`src/rtl/reg_file_mp_if.sv`:
```
// Read/write bus of the multi-port register file; the core side is the master,
// the register file the slave.
interface reg_file_mp_if #(
    parameter int DATA_WIDTH  = 32,
    parameter int REG_NUM     = 32,
    parameter int READ_PORTS  = 2,
    parameter int WRITE_PORTS = 1
);
    localparam int IDX_W = $clog2(REG_NUM);

    logic [READ_PORTS*IDX_W-1:0]       rd_num;
    logic [READ_PORTS*DATA_WIDTH-1:0]  rd_data;
    logic [WRITE_PORTS-1:0]            wr_en;
    logic [WRITE_PORTS*IDX_W-1:0]      wr_num;
    logic [WRITE_PORTS*DATA_WIDTH-1:0] wr_data;
    logic                              init_busy;
    logic                              wr_collision;

    modport master (
        output rd_num, wr_en, wr_num, wr_data,
        input  rd_data, init_busy, wr_collision
    );

    modport slave (
        input  rd_num, wr_en, wr_num, wr_data,
        output rd_data, init_busy, wr_collision
    );
endinterface

```
`src/rtl/reg_file_mp.sv`:
```
// Multi-port register file: combinational reads, prioritised synchronous writes,
// optional zero register and write bypass, hardware clear sweep after reset.
module reg_file_mp #(
    parameter int DATA_WIDTH  = 32,
    parameter int REG_NUM     = 32,
    parameter int READ_PORTS  = 2,
    parameter int WRITE_PORTS = 1,
    parameter bit ZERO_REG    = 1'b1,
    parameter bit BYPASS      = 1'b1
) (
    input logic          clk,
    input logic          rst,
    reg_file_mp_if.slave bus
);
    localparam int               IDX_W    = $clog2(REG_NUM);
    localparam logic [IDX_W:0]   DEPTH    = (IDX_W+1)'(REG_NUM);
    localparam logic [IDX_W-1:0] LAST_IDX = IDX_W'(REG_NUM - 1);

    typedef enum logic {INIT, RUN} state_t;

    state_t                  state_q, state_d;
    logic [IDX_W-1:0]        sweepCnt_q, sweepCnt_d;
    logic                    collision_q, collision_d;
    logic [DATA_WIDTH-1:0]   mem_q [REG_NUM];

    logic [IDX_W-1:0]        wrIdx [WRITE_PORTS];
    logic [DATA_WIDTH-1:0]   wrDat [WRITE_PORTS];
    logic [WRITE_PORTS-1:0]  wrValid;
    logic                    running;

    assign running = (state_q == RUN);

    // A write is valid only in RUN, in range, and not aimed at a hard-wired zero register.
    always_comb begin
        wrValid = '0;
        for (int j = 0; j < WRITE_PORTS; j++) begin
            wrIdx[j]   = bus.wr_num[j*IDX_W +: IDX_W];
            wrDat[j]   = bus.wr_data[j*DATA_WIDTH +: DATA_WIDTH];
            wrValid[j] = running && bus.wr_en[j]
                         && ({1'b0, wrIdx[j]} < DEPTH)
                         && !(ZERO_REG && (wrIdx[j] == '0));
        end
    end

    always_ff @(posedge clk or posedge rst) begin
        if (rst) begin
            state_q     <= INIT;
            sweepCnt_q  <= '0;
            collision_q <= 1'b0;
        end else begin
            state_q     <= state_d;
            sweepCnt_q  <= sweepCnt_d;
            collision_q <= collision_d;
        end
    end

    always_comb begin
        state_d    = state_q;
        sweepCnt_d = sweepCnt_q;
        case (state_q)
            INIT: begin
                if (sweepCnt_q == LAST_IDX) begin
                    state_d    = RUN;
                    sweepCnt_d = '0;
                end else begin
                    sweepCnt_d = sweepCnt_q + 1'b1;
                end
            end
            RUN:     state_d = RUN;
            default: state_d = INIT;
        endcase
    end

    always_comb begin
        collision_d = 1'b0;
        for (int i = 0; i < WRITE_PORTS; i++) begin
            for (int j = i + 1; j < WRITE_PORTS; j++) begin
                if (wrValid[i] && wrValid[j] && (wrIdx[i] == wrIdx[j])) begin
                    collision_d = 1'b1;
                end
            end
        end
    end

    assign bus.init_busy    = (state_q == INIT);
    assign bus.wr_collision = collision_q;

    // Later ports are written last, so the highest enabled port wins a same-index conflict.
    always_ff @(posedge clk) begin
        if (state_q == INIT) begin
            mem_q[sweepCnt_q] <= '0;
        end else begin
            for (int j = 0; j < WRITE_PORTS; j++) begin
                if (wrValid[j]) begin
                    mem_q[wrIdx[j]] <= wrDat[j];
                end
            end
        end
    end

    always_comb begin
        logic [IDX_W-1:0]      rdIdx;
        logic [DATA_WIDTH-1:0] rdVal;
        bus.rd_data = '0;
        rdIdx       = '0;
        rdVal       = '0;
        for (int k = 0; k < READ_PORTS; k++) begin
            rdIdx = bus.rd_num[k*IDX_W +: IDX_W];
            rdVal = '0;
            if (running && ({1'b0, rdIdx} < DEPTH) && !(ZERO_REG && (rdIdx == '0))) begin
                rdVal = mem_q[rdIdx];
                if (BYPASS) begin
                    for (int j = 0; j < WRITE_PORTS; j++) begin
                        if (wrValid[j] && (wrIdx[j] == rdIdx)) begin
                            rdVal = wrDat[j];
                        end
                    end
                end
            end
            bus.rd_data[k*DATA_WIDTH +: DATA_WIDTH] = rdVal;
        end
    end
endmodule

```
`src/flat_wrapper.sv`:
```
// flat-port wrapper written by rule: the top's interface ports become plain ports
module reg_file_mp_flat 
#(
    parameter int DATA_WIDTH  = 32,
    parameter int REG_NUM     = 32,
    parameter int READ_PORTS  = 2,
    parameter int WRITE_PORTS = 1,
    parameter bit ZERO_REG    = 1'b1,
    parameter bit BYPASS      = 1'b1
)
  (clk, rst, bus_rd_num, bus_wr_en, bus_wr_num, bus_wr_data, bus_rd_data, bus_init_busy, bus_wr_collision);
  reg_file_mp_if #(.DATA_WIDTH(DATA_WIDTH), .REG_NUM(REG_NUM), .READ_PORTS(READ_PORTS), .WRITE_PORTS(WRITE_PORTS)) bus_i ();
  input logic clk;
  input logic rst;
  input wire logic [$bits(bus_i.rd_num)-1:0] bus_rd_num;
  input wire logic [$bits(bus_i.wr_en)-1:0] bus_wr_en;
  input wire logic [$bits(bus_i.wr_num)-1:0] bus_wr_num;
  input wire logic [$bits(bus_i.wr_data)-1:0] bus_wr_data;
  output wire logic [$bits(bus_i.rd_data)-1:0] bus_rd_data;
  output wire logic [$bits(bus_i.init_busy)-1:0] bus_init_busy;
  output wire logic [$bits(bus_i.wr_collision)-1:0] bus_wr_collision;
  assign bus_i.rd_num = bus_rd_num;
  assign bus_i.wr_en = bus_wr_en;
  assign bus_i.wr_num = bus_wr_num;
  assign bus_i.wr_data = bus_wr_data;
  assign bus_rd_data = bus_i.rd_data;
  assign bus_init_busy = bus_i.init_busy;
  assign bus_wr_collision = bus_i.wr_collision;
  reg_file_mp #(.DATA_WIDTH(DATA_WIDTH), .REG_NUM(REG_NUM), .READ_PORTS(READ_PORTS), .WRITE_PORTS(WRITE_PORTS), .ZERO_REG(ZERO_REG), .BYPASS(BYPASS)) u_core (.clk(clk), .rst(rst), .bus(bus_i));
endmodule
```
`config.mk`:
```
export PLATFORM = ihp-sg13g2
export DESIGN_NAME = reg_file_mp_flat
export DESIGN_NICKNAME = d
export VERILOG_FILES = /design/src/rtl/reg_file_mp_if.sv /design/src/rtl/reg_file_mp.sv /design/src/flat_wrapper.sv
export SDC_FILE = /design/constraint.sdc
export NUM_CORES = 1
export LEC_CHECK = 0
export BUFFER_PORTS_ARGS = -buffer_cell sg13g2_buf_4
export CAP_MARGIN = 0
export CORE_ASPECT_RATIO = 1.5
export CORE_MARGIN = 20
export CORE_UTILIZATION = 69
export CTS_BUF_LIST = sg13g2_buf_4 sg13g2_buf_8
export CTS_CLUSTER_SIZE = 6
export DETAILED_ROUTE_END_ITERATION = 10
export GPL_TIMING_DRIVEN = 0
export MAX_ROUTING_LAYER = Metal4
export PLACE_DENSITY_LB_ADDON = 0.08
export SETUP_SLACK_MARGIN = 0.4
export SLEW_MARGIN = 15
export SYNTH_ARGS = -nofsm -noshare
export SYNTH_HDL_FRONTEND = slang
export SYNTH_SLANG_ARGS = --single-unit
```
`constraint.sdc`:
```
create_clock -name clk -period 2.8 [get_ports clk]
set_input_delay 0.14 -clock clk [delete_from_list [all_inputs] [get_ports clk]]
set_output_delay 0.14 -clock clk [all_outputs]
set_load 0.02 [all_outputs]
```
`ihp-sg13g2_excerpts/config.mk`:
```
# From ihp-sg13g2/config.mk (excerpt)
# The design's config.mk overrides what is set with ?=.
export DONT_USE_CELLS += \
sg13g2_lgcp_1 \
sg13g2_sighold \
sg13g2_slgcp_1 \
sg13g2_dfrbp_2
export CORE_MARGIN ?= 17.5
export PLACE_DENSITY ?= 0.65
export MIN_ROUTING_LAYER    ?= Metal2
export MAX_ROUTING_LAYER    ?= Metal5
```
`ihp-sg13g2_excerpts/tech.lef`:
```
# From ihp-sg13g2/lef/sg13g2_tech.lef (excerpt)
LAYER Metal2
  TYPE ROUTING ;
  DIRECTION VERTICAL ;
  PITCH 0.48 ;
  WIDTH 0.20 ;
END Metal2
LAYER Metal3
  TYPE ROUTING ;
  DIRECTION HORIZONTAL ;
  PITCH 0.42 ;
  WIDTH 0.20 ;
END Metal3
LAYER Metal4
  TYPE ROUTING ;
  DIRECTION VERTICAL ;
  PITCH 0.48 ;
  WIDTH 0.20 ;
END Metal4
LAYER Metal5
  TYPE ROUTING ;
  DIRECTION HORIZONTAL ;
  PITCH 0.42 ;
  WIDTH 0.20 ;
END Metal5
# From ihp-sg13g2/lef/sg13g2_stdcell.lef (excerpt)
SITE CoreSite
  CLASS CORE ;
  SIZE 0.48 BY 3.78 ;
END CoreSite
```
`ihp-sg13g2_excerpts/setRC.tcl`:
```
# From ihp-sg13g2/setRC.tcl (excerpt)
# Resistance in kohm and capacitance in pF, per um of wire. Final timing uses extracted values instead.
set_layer_rc -layer Metal2 -resistance 2.53519E-03 -capacitance 1.69121E-04
set_layer_rc -layer Metal3 -resistance 1.54329E-03 -capacitance 1.82832E-04
set_layer_rc -layer Metal4 -resistance 6.31424E-04 -capacitance 1.66454E-04
set_layer_rc -layer Metal5 -resistance 6.84051E-04 -capacitance 8.57431E-05
set_wire_rc -signal -resistance 2.07259E-03 -capacitance 1.73072E-04
set_wire_rc -clock -resistance 2.48603E-03 -capacitance 1.44812E-04
```
`ihp-sg13g2_excerpts/cells.lib`:
```
/* Excerpt of the cell library that the flow read, with its values unchanged. Cells: for some kinds
   of gate, the type with the most instances after synthesis (run 1). It also covers part of the
   worst setup path after synthesis (run 1). Some of that path's arcs have their delay table, with
   only the index points near the path's slews and loads. Of an arc's conditions, only those that
   set its delay on the path are kept. Everything else is left out. */
/* ihp-sg13g2/lib/sg13g2_stdcell_typ_1p20V_25C.lib */
library (sg13g2_stdcell_typ_1p20V_25C) {
  delay_model : table_lookup;
  capacitive_load_unit (1,pf);
  leakage_power_unit : "1pW";
  time_unit : "1ns";
  voltage_unit : "1V";
  nom_temperature : 25;
  nom_voltage : 1.2;
  operating_conditions (sg13g2_stdcell_typ_1p20V_25C) {
    process : 1;
    temperature : 25;
    voltage : 1.2;
  }
  lu_table_template (TIMING_DELAY_7x7ds1) {
    variable_1 : input_net_transition;
    variable_2 : total_output_net_capacitance;
  }
  cell (sg13g2_buf_2) {
    area : 9.072;
    cell_leakage_power : 181.545;
    pin (X) {
      direction : "output";
      function : "A";
    }
    pin (A) {
      direction : "input";
      capacitance : 0.00261926;
    }
  }
  cell (sg13g2_buf_4) {
    area : 14.5152;
    pin (X) {
      direction : "output";
      function : "A";
      timing () {
        related_pin : "A";
        timing_sense : positive_unate;
        timing_type : combinational;
        cell_fall (TIMING_DELAY_7x7ds1) {
          index_1 ("0.0186, 0.0966, 0.174");
          index_2 ("0.001, 0.0936");
          values ( \
            "0.0624446, 0.126646", \
            "0.0998451, 0.165055", \
            "0.124525, 0.191821" \
          );
        }
      }
    }
    pin (A) {
      direction : "input";
      capacitance : 0.00370215;
    }
  }
  cell (sg13g2_buf_8) {
    area : 23.5872;
    pin (X) {
      direction : "output";
      function : "A";
      timing () {
        related_pin : "A";
        timing_sense : positive_unate;
        timing_type : combinational;
        cell_fall (TIMING_DELAY_7x7ds1) {
          index_1 ("0.0186, 0.0966");
          index_2 ("0.001, 0.1872, 0.312");
          values ( \
            "0.0630408, 0.128584, 0.164302", \
            "0.100198, 0.166951, 0.202729" \
          );
        }
      }
    }
    pin (A) {
      direction : "input";
      capacitance : 0.00856578;
    }
  }
  cell (sg13g2_dfrbpq_1) {
    area : 48.9888;
    cell_leakage_power : 510.516;
    pin (Q) {
      direction : "output";
      function : "IQ";
    }
    pin (CLK) {
      direction : "input";
      capacitance : 0.00276968;
    }
    pin (D) {
      direction : "input";
      capacitance : 0.00141962;
    }
    pin (RESET_B) {
      direction : "input";
      capacitance : 0.00508666;
    }
    ff (IQ,IQN) {
      clear : "RESET_B'";
      clocked_on : "CLK";
      next_state : "D";
    }
  }
  cell (sg13g2_mux2_1) {
    area : 18.144;
    cell_leakage_power : 246.339;
    pin (X) {
      direction : "output";
      function : "(!S*A0)+(S*A1)";
    }
    pin (A0) {
      direction : "input";
      capacitance : 0.00278055;
    }
    pin (A1) {
      direction : "input";
      capacitance : 0.00288461;
    }
    pin (S) {
      direction : "input";
      capacitance : 0.00505031;
    }
  }
  cell (sg13g2_mux4_1) {
    area : 38.1024;
    pin (X) {
      direction : "output";
      function : "(A0*(!S0*!S1))+(A1*(S0*!S1))+(A2*(!S0*S1))+(A3*(S0*S1))";
      timing () {
        related_pin : "S0";
        timing_sense : negative_unate;
        timing_type : combinational;
        when : "(A2 * !A3 * S1)";
        cell_rise (TIMING_DELAY_7x7ds1) {
          index_1 ("0.0186, 0.0966");
          index_2 ("0.001, 0.0234");
          values ( \
            "0.175779, 0.256402", \
            "0.21308, 0.294029" \
          );
        }
      }
    }
    pin (A0) {
      direction : "input";
      capacitance : 0.0027824;
    }
    pin (A1) {
      direction : "input";
      capacitance : 0.00275974;
    }
    pin (A2) {
      direction : "input";
      capacitance : 0.00278105;
    }
    pin (A3) {
      direction : "input";
      capacitance : 0.00284281;
    }
    pin (S0) {
      direction : "input";
      capacitance : 0.00824878;
    }
    pin (S1) {
      direction : "input";
      capacitance : 0.00501805;
    }
  }
  cell (sg13g2_nand2_1) {
    area : 7.2576;
    cell_leakage_power : 81.2456;
    pin (Y) {
      direction : "output";
      function : "!(A*B)";
    }
    pin (A) {
      direction : "input";
      capacitance : 0.00288593;
    }
    pin (B) {
      direction : "input";
      capacitance : 0.00297812;
    }
  }
  cell (sg13g2_nor3_1) {
    area : 9.072;
    pin (Y) {
      direction : "output";
      function : "!(A+B+C)";
      timing () {
        related_pin : "B";
        timing_sense : negative_unate;
        timing_type : combinational;
        cell_fall (TIMING_DELAY_7x7ds1) {
          index_1 ("0.0966, 0.174");
          index_2 ("0.001, 0.0234");
          values ( \
            "0.0555303, 0.123415", \
            "0.071386, 0.158705" \
          );
        }
      }
    }
    pin (A) {
      direction : "input";
      capacitance : 0.00301098;
    }
    pin (B) {
      direction : "input";
      capacitance : 0.00302226;
    }
    pin (C) {
      direction : "input";
      capacitance : 0.00289876;
    }
  }
  cell (sg13g2_o21ai_1) {
    area : 9.072;
    cell_leakage_power : 126.64;
    pin (Y) {
      direction : "output";
      function : "!((A1+A2)*B1)";
      timing () {
        related_pin : "A2";
        timing_sense : negative_unate;
        timing_type : combinational;
        cell_fall (TIMING_DELAY_7x7ds1) {
          index_1 ("0.0186, 0.0966");
          index_2 ("0.001, 0.0234, 0.039");
          values ( \
            "0.0393224, 0.133673, 0.19786", \
            "0.0625656, 0.168741, 0.233757" \
          );
        }
      }
    }
    pin (A1) {
      direction : "input";
      capacitance : 0.00337155;
    }
    pin (A2) {
      direction : "input";
      capacitance : 0.0033406;
    }
    pin (B1) {
      direction : "input";
      capacitance : 0.00320963;
    }
  }
}
```
== Cells and area after synthesis (run 1), for the excerpt's cell types ==
Instances and area
  mux2_1: count 1156, area 20974.5 sq um
  dfrbpq_1: count 1030, area 50458.5 sq um
  mux4_1: count 444, area 16917.5 sq um
  o21ai_1: count 181, area 1642.0 sq um
  buf_2: count 162, area 1469.7 sq um
  nand2_1: count 147, area 1066.9 sq um
  buf_4: count 124, area 1799.9 sq um
  buf_8: count 122, area 2877.6 sq um
  nor3_1: count 8, area 72.6 sq um
  other types (28): count 663, area 9452.6 sq um
  total: count 4037, area 106731.7 sq um

== Slew, load and delay along the worst setup path after synthesis (run 1) ==
No wires, ideal clock.
Launch
  kind: input to output
  arrival at the input port: 0.1400 ns
Arcs
  buf_4: timing arc A -> X, edges fall -> fall, input slew 0.0000 ns, fanout 4, load capacitance 0.0206 pF, arc delay 0.0670 ns
  buf_8: timing arc A -> X, edges fall -> fall, input slew 0.0300 ns, fanout 8, load capacitance 0.0425 pF, arc delay 0.0831 ns
  buf_8: timing arc A -> X, edges fall -> fall, input slew 0.0317 ns, fanout 10, load capacitance 0.0702 pF, arc delay 0.0937 ns
  mux4_1: timing arc S0 -> X, edges fall -> rise, input slew 0.0418 ns, fanout 1, load capacitance 0.0035 pF, arc delay 0.1960 ns
  o21ai_1: timing arc A2 -> Y, edges rise -> fall, input slew 0.0374 ns, fanout 1, load capacitance 0.0030 pF, arc delay 0.0537 ns
  nor4_1: timing arc A -> Y, edges fall -> rise, input slew 0.0405 ns, fanout 1, load capacitance 0.0030 pF, arc delay 0.1470 ns
  nor3_1: timing arc B -> Y, edges rise -> fall, input slew 0.1140 ns, fanout 1, load capacitance 0.0030 pF, arc delay 0.0656 ns
  nor4_1: timing arc B -> Y, edges fall -> rise, input slew 0.0403 ns, fanout 1, load capacitance 0.0200 pF, arc delay 0.3446 ns
End of the path
  data arrival time: 1.1907 ns
  required time: 2.6600 ns
  path slack: 1.4693 ns

==> run_results.csv, run 1 <==
group,metric,value,unit
logic_synthesis,ys_types,37,
layout,fillCellCount,5025,
clock_network,tritoncts,"built",
floorplan,die_x,361,um
worst_hold_path,hold_path.class,"input port to flop",
worst_setup_path,critPathCaptureType,"primary output",
logic_synthesis,synth_top_area_cell,"dfrbpq_1",
floorplan,initial_core_util,69.9,%
logic_synthesis,ys_seq_elements,1030,
pwr,power.leakage,2730,nW
drt,dr_wl_metal4,74800,um
worst_setup_path,r2r_end,"u_core.mem_q[29][14]",
sta,drv_fanout,1,
clock_network,clock_path_buffers,4,
pwr,pwr-share-comb,11.4,%
logic_synthesis,synth_area_leaders,"dfrbpq_1 47%, mux2_1 20%, mux4_1 16%, buf_16 3.2%, buf_8 2.7%",
drt,route.vias.total,48300,
layout,n_antenna_cell,0,
drt,drtIter0Drc,7339,
sta,min_period,2500,ps
drt,drt-pass1-iter-count,6,
pwr,p_total,35.7,mW
pwr,swShare,19.3,%
sta,fin_crit_sh,89.1,%
worst_setup_path,worstReg2RegStart,"u_core.running",
global_route,grt_pass1_vias,42900,
sta,worstMarginPinSlew,761,ps
sta,skew,28.5,ps
sta,final-setup-viol-count,0,
sta,report.final.slew_viol_count,0,
worst_setup_path,crit_fanout,8,
sta,rsz0062_at_grt,"yes",
clock_network,cts_buffers,221,
worst_hold_path,hp-start,"bus_wr_data[25]",
drt,drc,0,
job,drv_cap,0,
worst_setup_path,cp_data_required_time,2660,ps
pwr,seqPwrFrac,59.2,%
layout,fin_util,82.7,%
pwr,p_switching,6.87,mW
layout,nets,5864,
worst_setup_path,crit_type,"input port to primary output",
logic_synthesis,synth_area,107000,um2
layout,multi_input_area,46500,um2
clock_network,htreeDepth,5,
pwr,p_per_area,282,nW/um2
pwr,irDropWorstVdd,6480,uV
clock_network,path_clk_slew,30,ps
worst_setup_path,crit_end,"bus_rd_data[16]",
sta,hold_violations,0,
sta,setup-tns-final,0,ps
floorplan,die_h,522,um
worst_setup_path,start_kind,"input port",
place,io_buffer_count,99,
logic_synthesis,yosys.area.top_type_share,47.3,%
logic_synthesis,yosysSeqAreaShare,47.3,%
clock_network,clock-root-buffer,"buf_8",
drt,routed_wl,376000,um
layout,layout-drive-gt1-share,17.6,%
global_route,antenna_found_initial,1,
floorplan,ios,116,
sta,slew_headroom,69.7,%
layout,regArea,50500,um2
floorplan,coreArea,153000,um2
global_route,track_usage,34.9,%
drt,wl_metal2,152000,um
layout,synthToLayoutAreaGrowth,18.3,%
drt,vias_per_cell,8.29,
worst_hold_path,hold_depth,4,
worst_setup_path,reg2reg_depth,13,
global_route,globalRouteOverflowTotal,0,
pwr,internal_power,28.8,mW
global_route,grt_pass1_wl,490000,um
logic_synthesis,avgSynthCellArea,26.4,um2
pwr,clkPwrFrac,29.4,%
floorplan,num_rows,126,
drt,wire_per_inst,64.5,um
worst_setup_path,r2r_setup_slack,440,ps
clock_network,clock_sinks,1030,
sta,fmax,401,MHz
logic_synthesis,synthCells,4037,
clock_network,clock_latency,500,ps
floorplan,tap_cells,0,
place,hpwlAfterDp,295000,um
place,gp_congestion,0.802,
logic_synthesis,ys.flop_type,"dfrbpq_1",
worst_setup_path,crit_arrival,2360,ps
floorplan,dieArea,188000,um2
outcome,violations,"fanout limit",
outcome,outcome,"finished, violations left",
logic_synthesis,synth_warnings,1,
drt,dr_wl_metal3,149000,um
drt,ant_nets,0,
worst_setup_path,crit_start,"bus_rd_num[4]",
global_route,grt_max_degree,17,
metrics by stage:
stage          area [um2]  setup slack (ps)  instances  hold slack, ps
6_report           126000               304       5825            80.2
5_1_grt            126000               369       5825            1.58
4_1_cts            125000               385       5801           0.783
3_5_place_dp       118000             -1270       5542             278
3_3_place_gp       116000               459       5159             274
2_1_floorplan      114000              1470       5060             262
timing repair:
item	4_1_cts	5_1_grt
hold buffers	19	7
hold endpoints to repair	24	7
pin swaps	22	33
setup buffers	6	17
resized for setup	225	118
endpoints found under the setup margin	108	53
area by class of cell:
class / count / share of cell area, %
Inverter: 14 / 0.0618
Sequential cell: 1030 / 40.0
Multi-Input combinational cell: 2483 / 36.8
Clock inverter: 1 / 0.00575
Tie cell: 1025 / 5.89
Buffer: 508 / 8.02
Clock buffer: 233 / 4.35
Timing Repair Buffer: 531 / 4.90
cell usage in the layout (no fill, tap or decap), drive strengths merged:
cell type       n
a21oi          23
a221oi         29
a22oi         107
and2           82
and4            1
buf          1246
dfrbpq       1030
dlygate4sd3    26
inv            15
mux2         1156
mux4          444
nand2         148
nand2b         19
nand3          13
nand4          35
nor2           49
nor2b          16
nor3           11
nor4            9
o21ai         181
or2           116
or3             2
or4            27
tiehi        1024
tielo           1
xnor2          11
xor2            4
kinds of logic after synthesis:
kind of cell              share of synthesized area (%)
DFF                                                47.3
and+or+nand+nor                                    4.54
buffers and inverters                              9.23
muxes                                              35.5
AOI/OAI and AO/OA                                  3.24
xor gates and xnor gates                          0.204
other                                            0.0136
cell usage after synthesis, types with 13 or more instances:
library cell	n
nor2_2	25
mux4_1	444
buf_8	122
inv_1	13
or4_1	27
a21oi_1	18
nor2_1	24
dfrbpq_1	1030
mux2_1	1156
or2_1	116
a22oi_1	107
o21ai_1	181
nor2b_1	16
nand4_1	35
nand3_1	13
buf_2	162
and2_1	82
buf_1	24
buf_4	124
buf_16	76
a221oi_1	29
nand2_1	147
sequential cells by signal, indices dropped and copies added (netlist names):
name,cells
u_core.sweepCnt_q,5
u_core.running,1
u_core.mem_q,1024
worst max-delay path, cell delays in order:
cell and delay, ps:
buf_8 60, buf_2 230, or2_1 130, buf_1 280
o21ai_1 130, a21oi_1 90, buf_2 170, buf_4 160
buf_1 270, nand2_1 110, o21ai_1 350, buf_4 220
metal layers:
metal | GRT usage, % | share of wire (%)
Metal2 | 58.5 | 41
Metal4 | 10.1 | 20
Metal5 | - | 0
Metal3 | 35.8 | 40
power groups by stage:
stage,clock (mW),sequential [mW],combinational [mW]
after floorplan,0,21.1,2.35
after global placement,0,21.2,3.44
after detailed placement,0,21.3,3.73
after CTS,10.2,21.1,3.78
after global routing,10.8,21.1,4.11
final,10.5,21.1,4.08
worst min-delay path by stage:
stage | end | slack [ps]
CTS | u_core.mem_q[5][27] | 0.8
floorplan | u_core.mem_q[0][0] | 260
detailed placement | u_core.mem_q[0][31] | 280
global route | u_core.mem_q[5][25] | 2
finish | u_core.mem_q[5][25] | 80
global placement | u_core.mem_q[0][12] | 270
Note: power is estimated with default switching activity, not from simulation.
==> run 2, diff against run 1 <==
--- a/config.mk
+++ b/config.mk
@@ -9,10 +9,11 @@
 export CAP_MARGIN = 0
 export CORE_ASPECT_RATIO = 1.5
 export CORE_MARGIN = 20
-export CORE_UTILIZATION = 69
+export CORE_UTILIZATION = 55
 export CTS_BUF_LIST = sg13g2_buf_4 sg13g2_buf_8
 export CTS_CLUSTER_SIZE = 6
 export DETAILED_ROUTE_END_ITERATION = 10
+export GPL_ROUTABILITY_DRIVEN = 0
 export GPL_TIMING_DRIVEN = 0
 export MAX_ROUTING_LAYER = Metal4
 export PLACE_DENSITY_LB_ADDON = 0.08
@@ -21,3 +22,4 @@
 export SYNTH_ARGS = -nofsm -noshare
 export SYNTH_HDL_FRONTEND = slang
 export SYNTH_SLANG_ARGS = --single-unit
+export TNS_END_PERCENT = 50
==> run_results.csv, run 2 (same netlist as run 1, synthesis figures left out) <==
group,metric,value,unit
outcome,outcome,"finished, violations left",
outcome,violations,"fanout limit",
sta,rsz0062_at_grt,"yes",
global_route,track_usage,29.9,%
global_route,grt_pass1_vias,42300,
sta,worstMarginPinSlew,1010,ps
sta,final-setup-viol-count,0,
clock_network,tritoncts,"built",
layout,fillCellCount,8505,
drt,drt-pass1-iter-count,6,
place,io_buffer_count,99,
pwr,p_per_area,283,nW/um2
floorplan,coreArea,193000,um2
worst_setup_path,crit_fanout,8,
drt,ant_nets,0,
worst_hold_path,hold_path.class,"input port to flop",
floorplan,initial_core_util,55.3,%
global_route,grt_max_degree,17,
clock_network,clock_sinks,1030,
worst_setup_path,crit_arrival,2360,ps
floorplan,num_rows,142,
worst_setup_path,crit_type,"input port to primary output",
global_route,antenna_found_initial,3,
clock_network,clock_path_buffers,4,
layout,largest_register_ffs,1024,
worst_setup_path,reg2reg_depth,13,
sta,fin_crit_sh,89.3,%
worst_setup_path,start_kind,"input port",
worst_hold_path,hold_end,"u_core.mem_q[5][30]",
drt,drc,0,
job,drv_cap,0,
clock_network,clock-root-buffer,"buf_8",
layout,layout-drive-gt1-share,17.9,%
global_route,globalRouteOverflowTotal,0,
worst_setup_path,cp_cell_sequence,"buf_8 > buf_2 > inv_1 > buf_2 > buf_2 > buf_2 > buf_2 > nand4_1 > nand4_1 > nand2_1 > buf_4",
pwr,p_total,35.9,mW
worst_hold_path,hp-start,"bus_wr_data[30]",
worst_setup_path,critPathSlowestCell,"nand4_1",
worst_setup_path,critPathCaptureType,"primary output",
sta,fmax,400,MHz
worst_setup_path,worstReg2RegStart,"u_core.running",
drt,wire_per_inst,67.9,um
sta,min_period,2500,ps
layout,fin_util,65.7,%
place,hpwlAfterDp,316000,um
floorplan,tap_cells,0,
worst_setup_path,r2r_setup_slack,470,ps
clock_network,cts_buffers,221,
layout,layout_common_cells,"1152 x mux2_1, 1026 x dfrbpq_1, 1024 x tiehi, 444 x mux4_1, 423 x buf_8",
layout,regArea,50500,um2
sta,slew_headroom,59.8,%
global_route,grt_pass1_wl,507000,um
layout,regMostFlops,"u_core.mem_q",
sta,skew,28.1,ps
pwr,irDropWorstVdd,11600,uV
layout,synthToLayoutAreaGrowth,18.9,%
sta,report.final.slew_viol_count,0,
layout,final_common_cell,"mux2_1",
pwr,power.leakage,5160,nW
floorplan,die_x,400,um
floorplan,ios,116,
floorplan,dieArea,232000,um2
sta,hold_violations,0,
layout,multi_input_area,46500,um2
clock_network,path_clk_slew,30,ps
drt,vias_per_cell,8.17,
sta,drv_fanout,1,
drt,drtIter0Drc,7545,
layout,nets,5874,
worst_hold_path,hold_depth,4,
clock_network,htreeDepth,5,
worst_setup_path,critPathMostFrequentCell,"buf_2",
drt,route.vias.total,47700,
worst_setup_path,r2r_end,"u_core.mem_q[26][9]",
clock_network,clock_latency,500,ps
worst_setup_path,cp_data_required_time,2660,ps
floorplan,die_h,580,um
drt,routed_wl,396000,um
worst_setup_path,slowest_delay,300,ps
==> run 2: cell types whose count changed in the layout (fill, tap and decap cells not counted), moves of 3 or more <==
cell | previous run | this run
buf_8 | 411 | 423
dfrbpq_1 | 1029 | 1026
buf_16 | 88 | 96
buf_2 | 211 | 200
dfrbpq_2 | 1 | 4
==> run 2: through the flow <==
stage	cells	setup slack, ps	cell area [um2]	hold WS, ps	setup TNS, ps
after global routing	5835	316	127000	1.07	0
after global placement	5159	241	116000	274	0
final	5836	300	127000	86.7	0
after CTS	5805	345	126000	4.14	0
after floorplan	5060	1470	114000	262	0
after detailed placement	5542	-1470	118000	277	-43900
==> run 2: timing repair <==
item | CTS | global route
endpoints found under the hold margin | 20 | 13
setup buffers | 14 | 17
pin swaps | 39 | 32
hold buffers | 15 | 13
endpoints found under the setup margin | 157 | 49
gates resized for setup | 314 | 100
==> run 2: critical path, delay by kind of cell <==
| family | cells | cell delay, ps |
|---|---|---|
| buffers and inverters | 8 | 1550 |
| AND/OR/NAND/NOR | 3 | 630 |
==> run 2: worst max-delay path by stage <==
stage | startpoint | end | slack, ps | cells after the start
after detailed placement | bus_rd_num[2] | bus_rd_data[17] | -1470 | 12
after CTS | u_core.running | bus_rd_data[17] | 340 | 10
final | bus_rd_num[4] | bus_rd_data[26] | 300 | 11
after global placement | bus_rd_num[2] | bus_rd_data[17] | 240 | 8
after floorplan | bus_rd_num[7] | bus_rd_data[52] | 1470 | 8
after global routing | bus_rd_num[4] | bus_rd_data[29] | 320 | 11
==> run 2: cell type report <==
type,count,area share (%)
buffer,508,8.14
antenna,1,0.00429
sequential,1030,39.8
multi-input combinational,2483,36.6
clock inverter,1,0.00572
timing repair buffer,541,5.17
inverter,14,0.0615
clock buffer,233,4.33
tie,1025,5.86
==> run 2: power by group <==
part | internal, mW | switching [mW] | total (mW)
clock network | 6.12 | 4.46 | 10.6
registers | 20.7 | 0.349 | 21.1
logic | 1.96 | 2.21 | 4.17
total | 28.8 | 7.03 | 35.9
==> run 2: routing by layer <==
layer,routed length (um),vias up,track usage (%)
Metal3,154000,4781,29.9
Metal2,173000,23800,53.8
Metal1,-,19000,-
Metal4,68800,0,5.98
Metal5,0,-,-
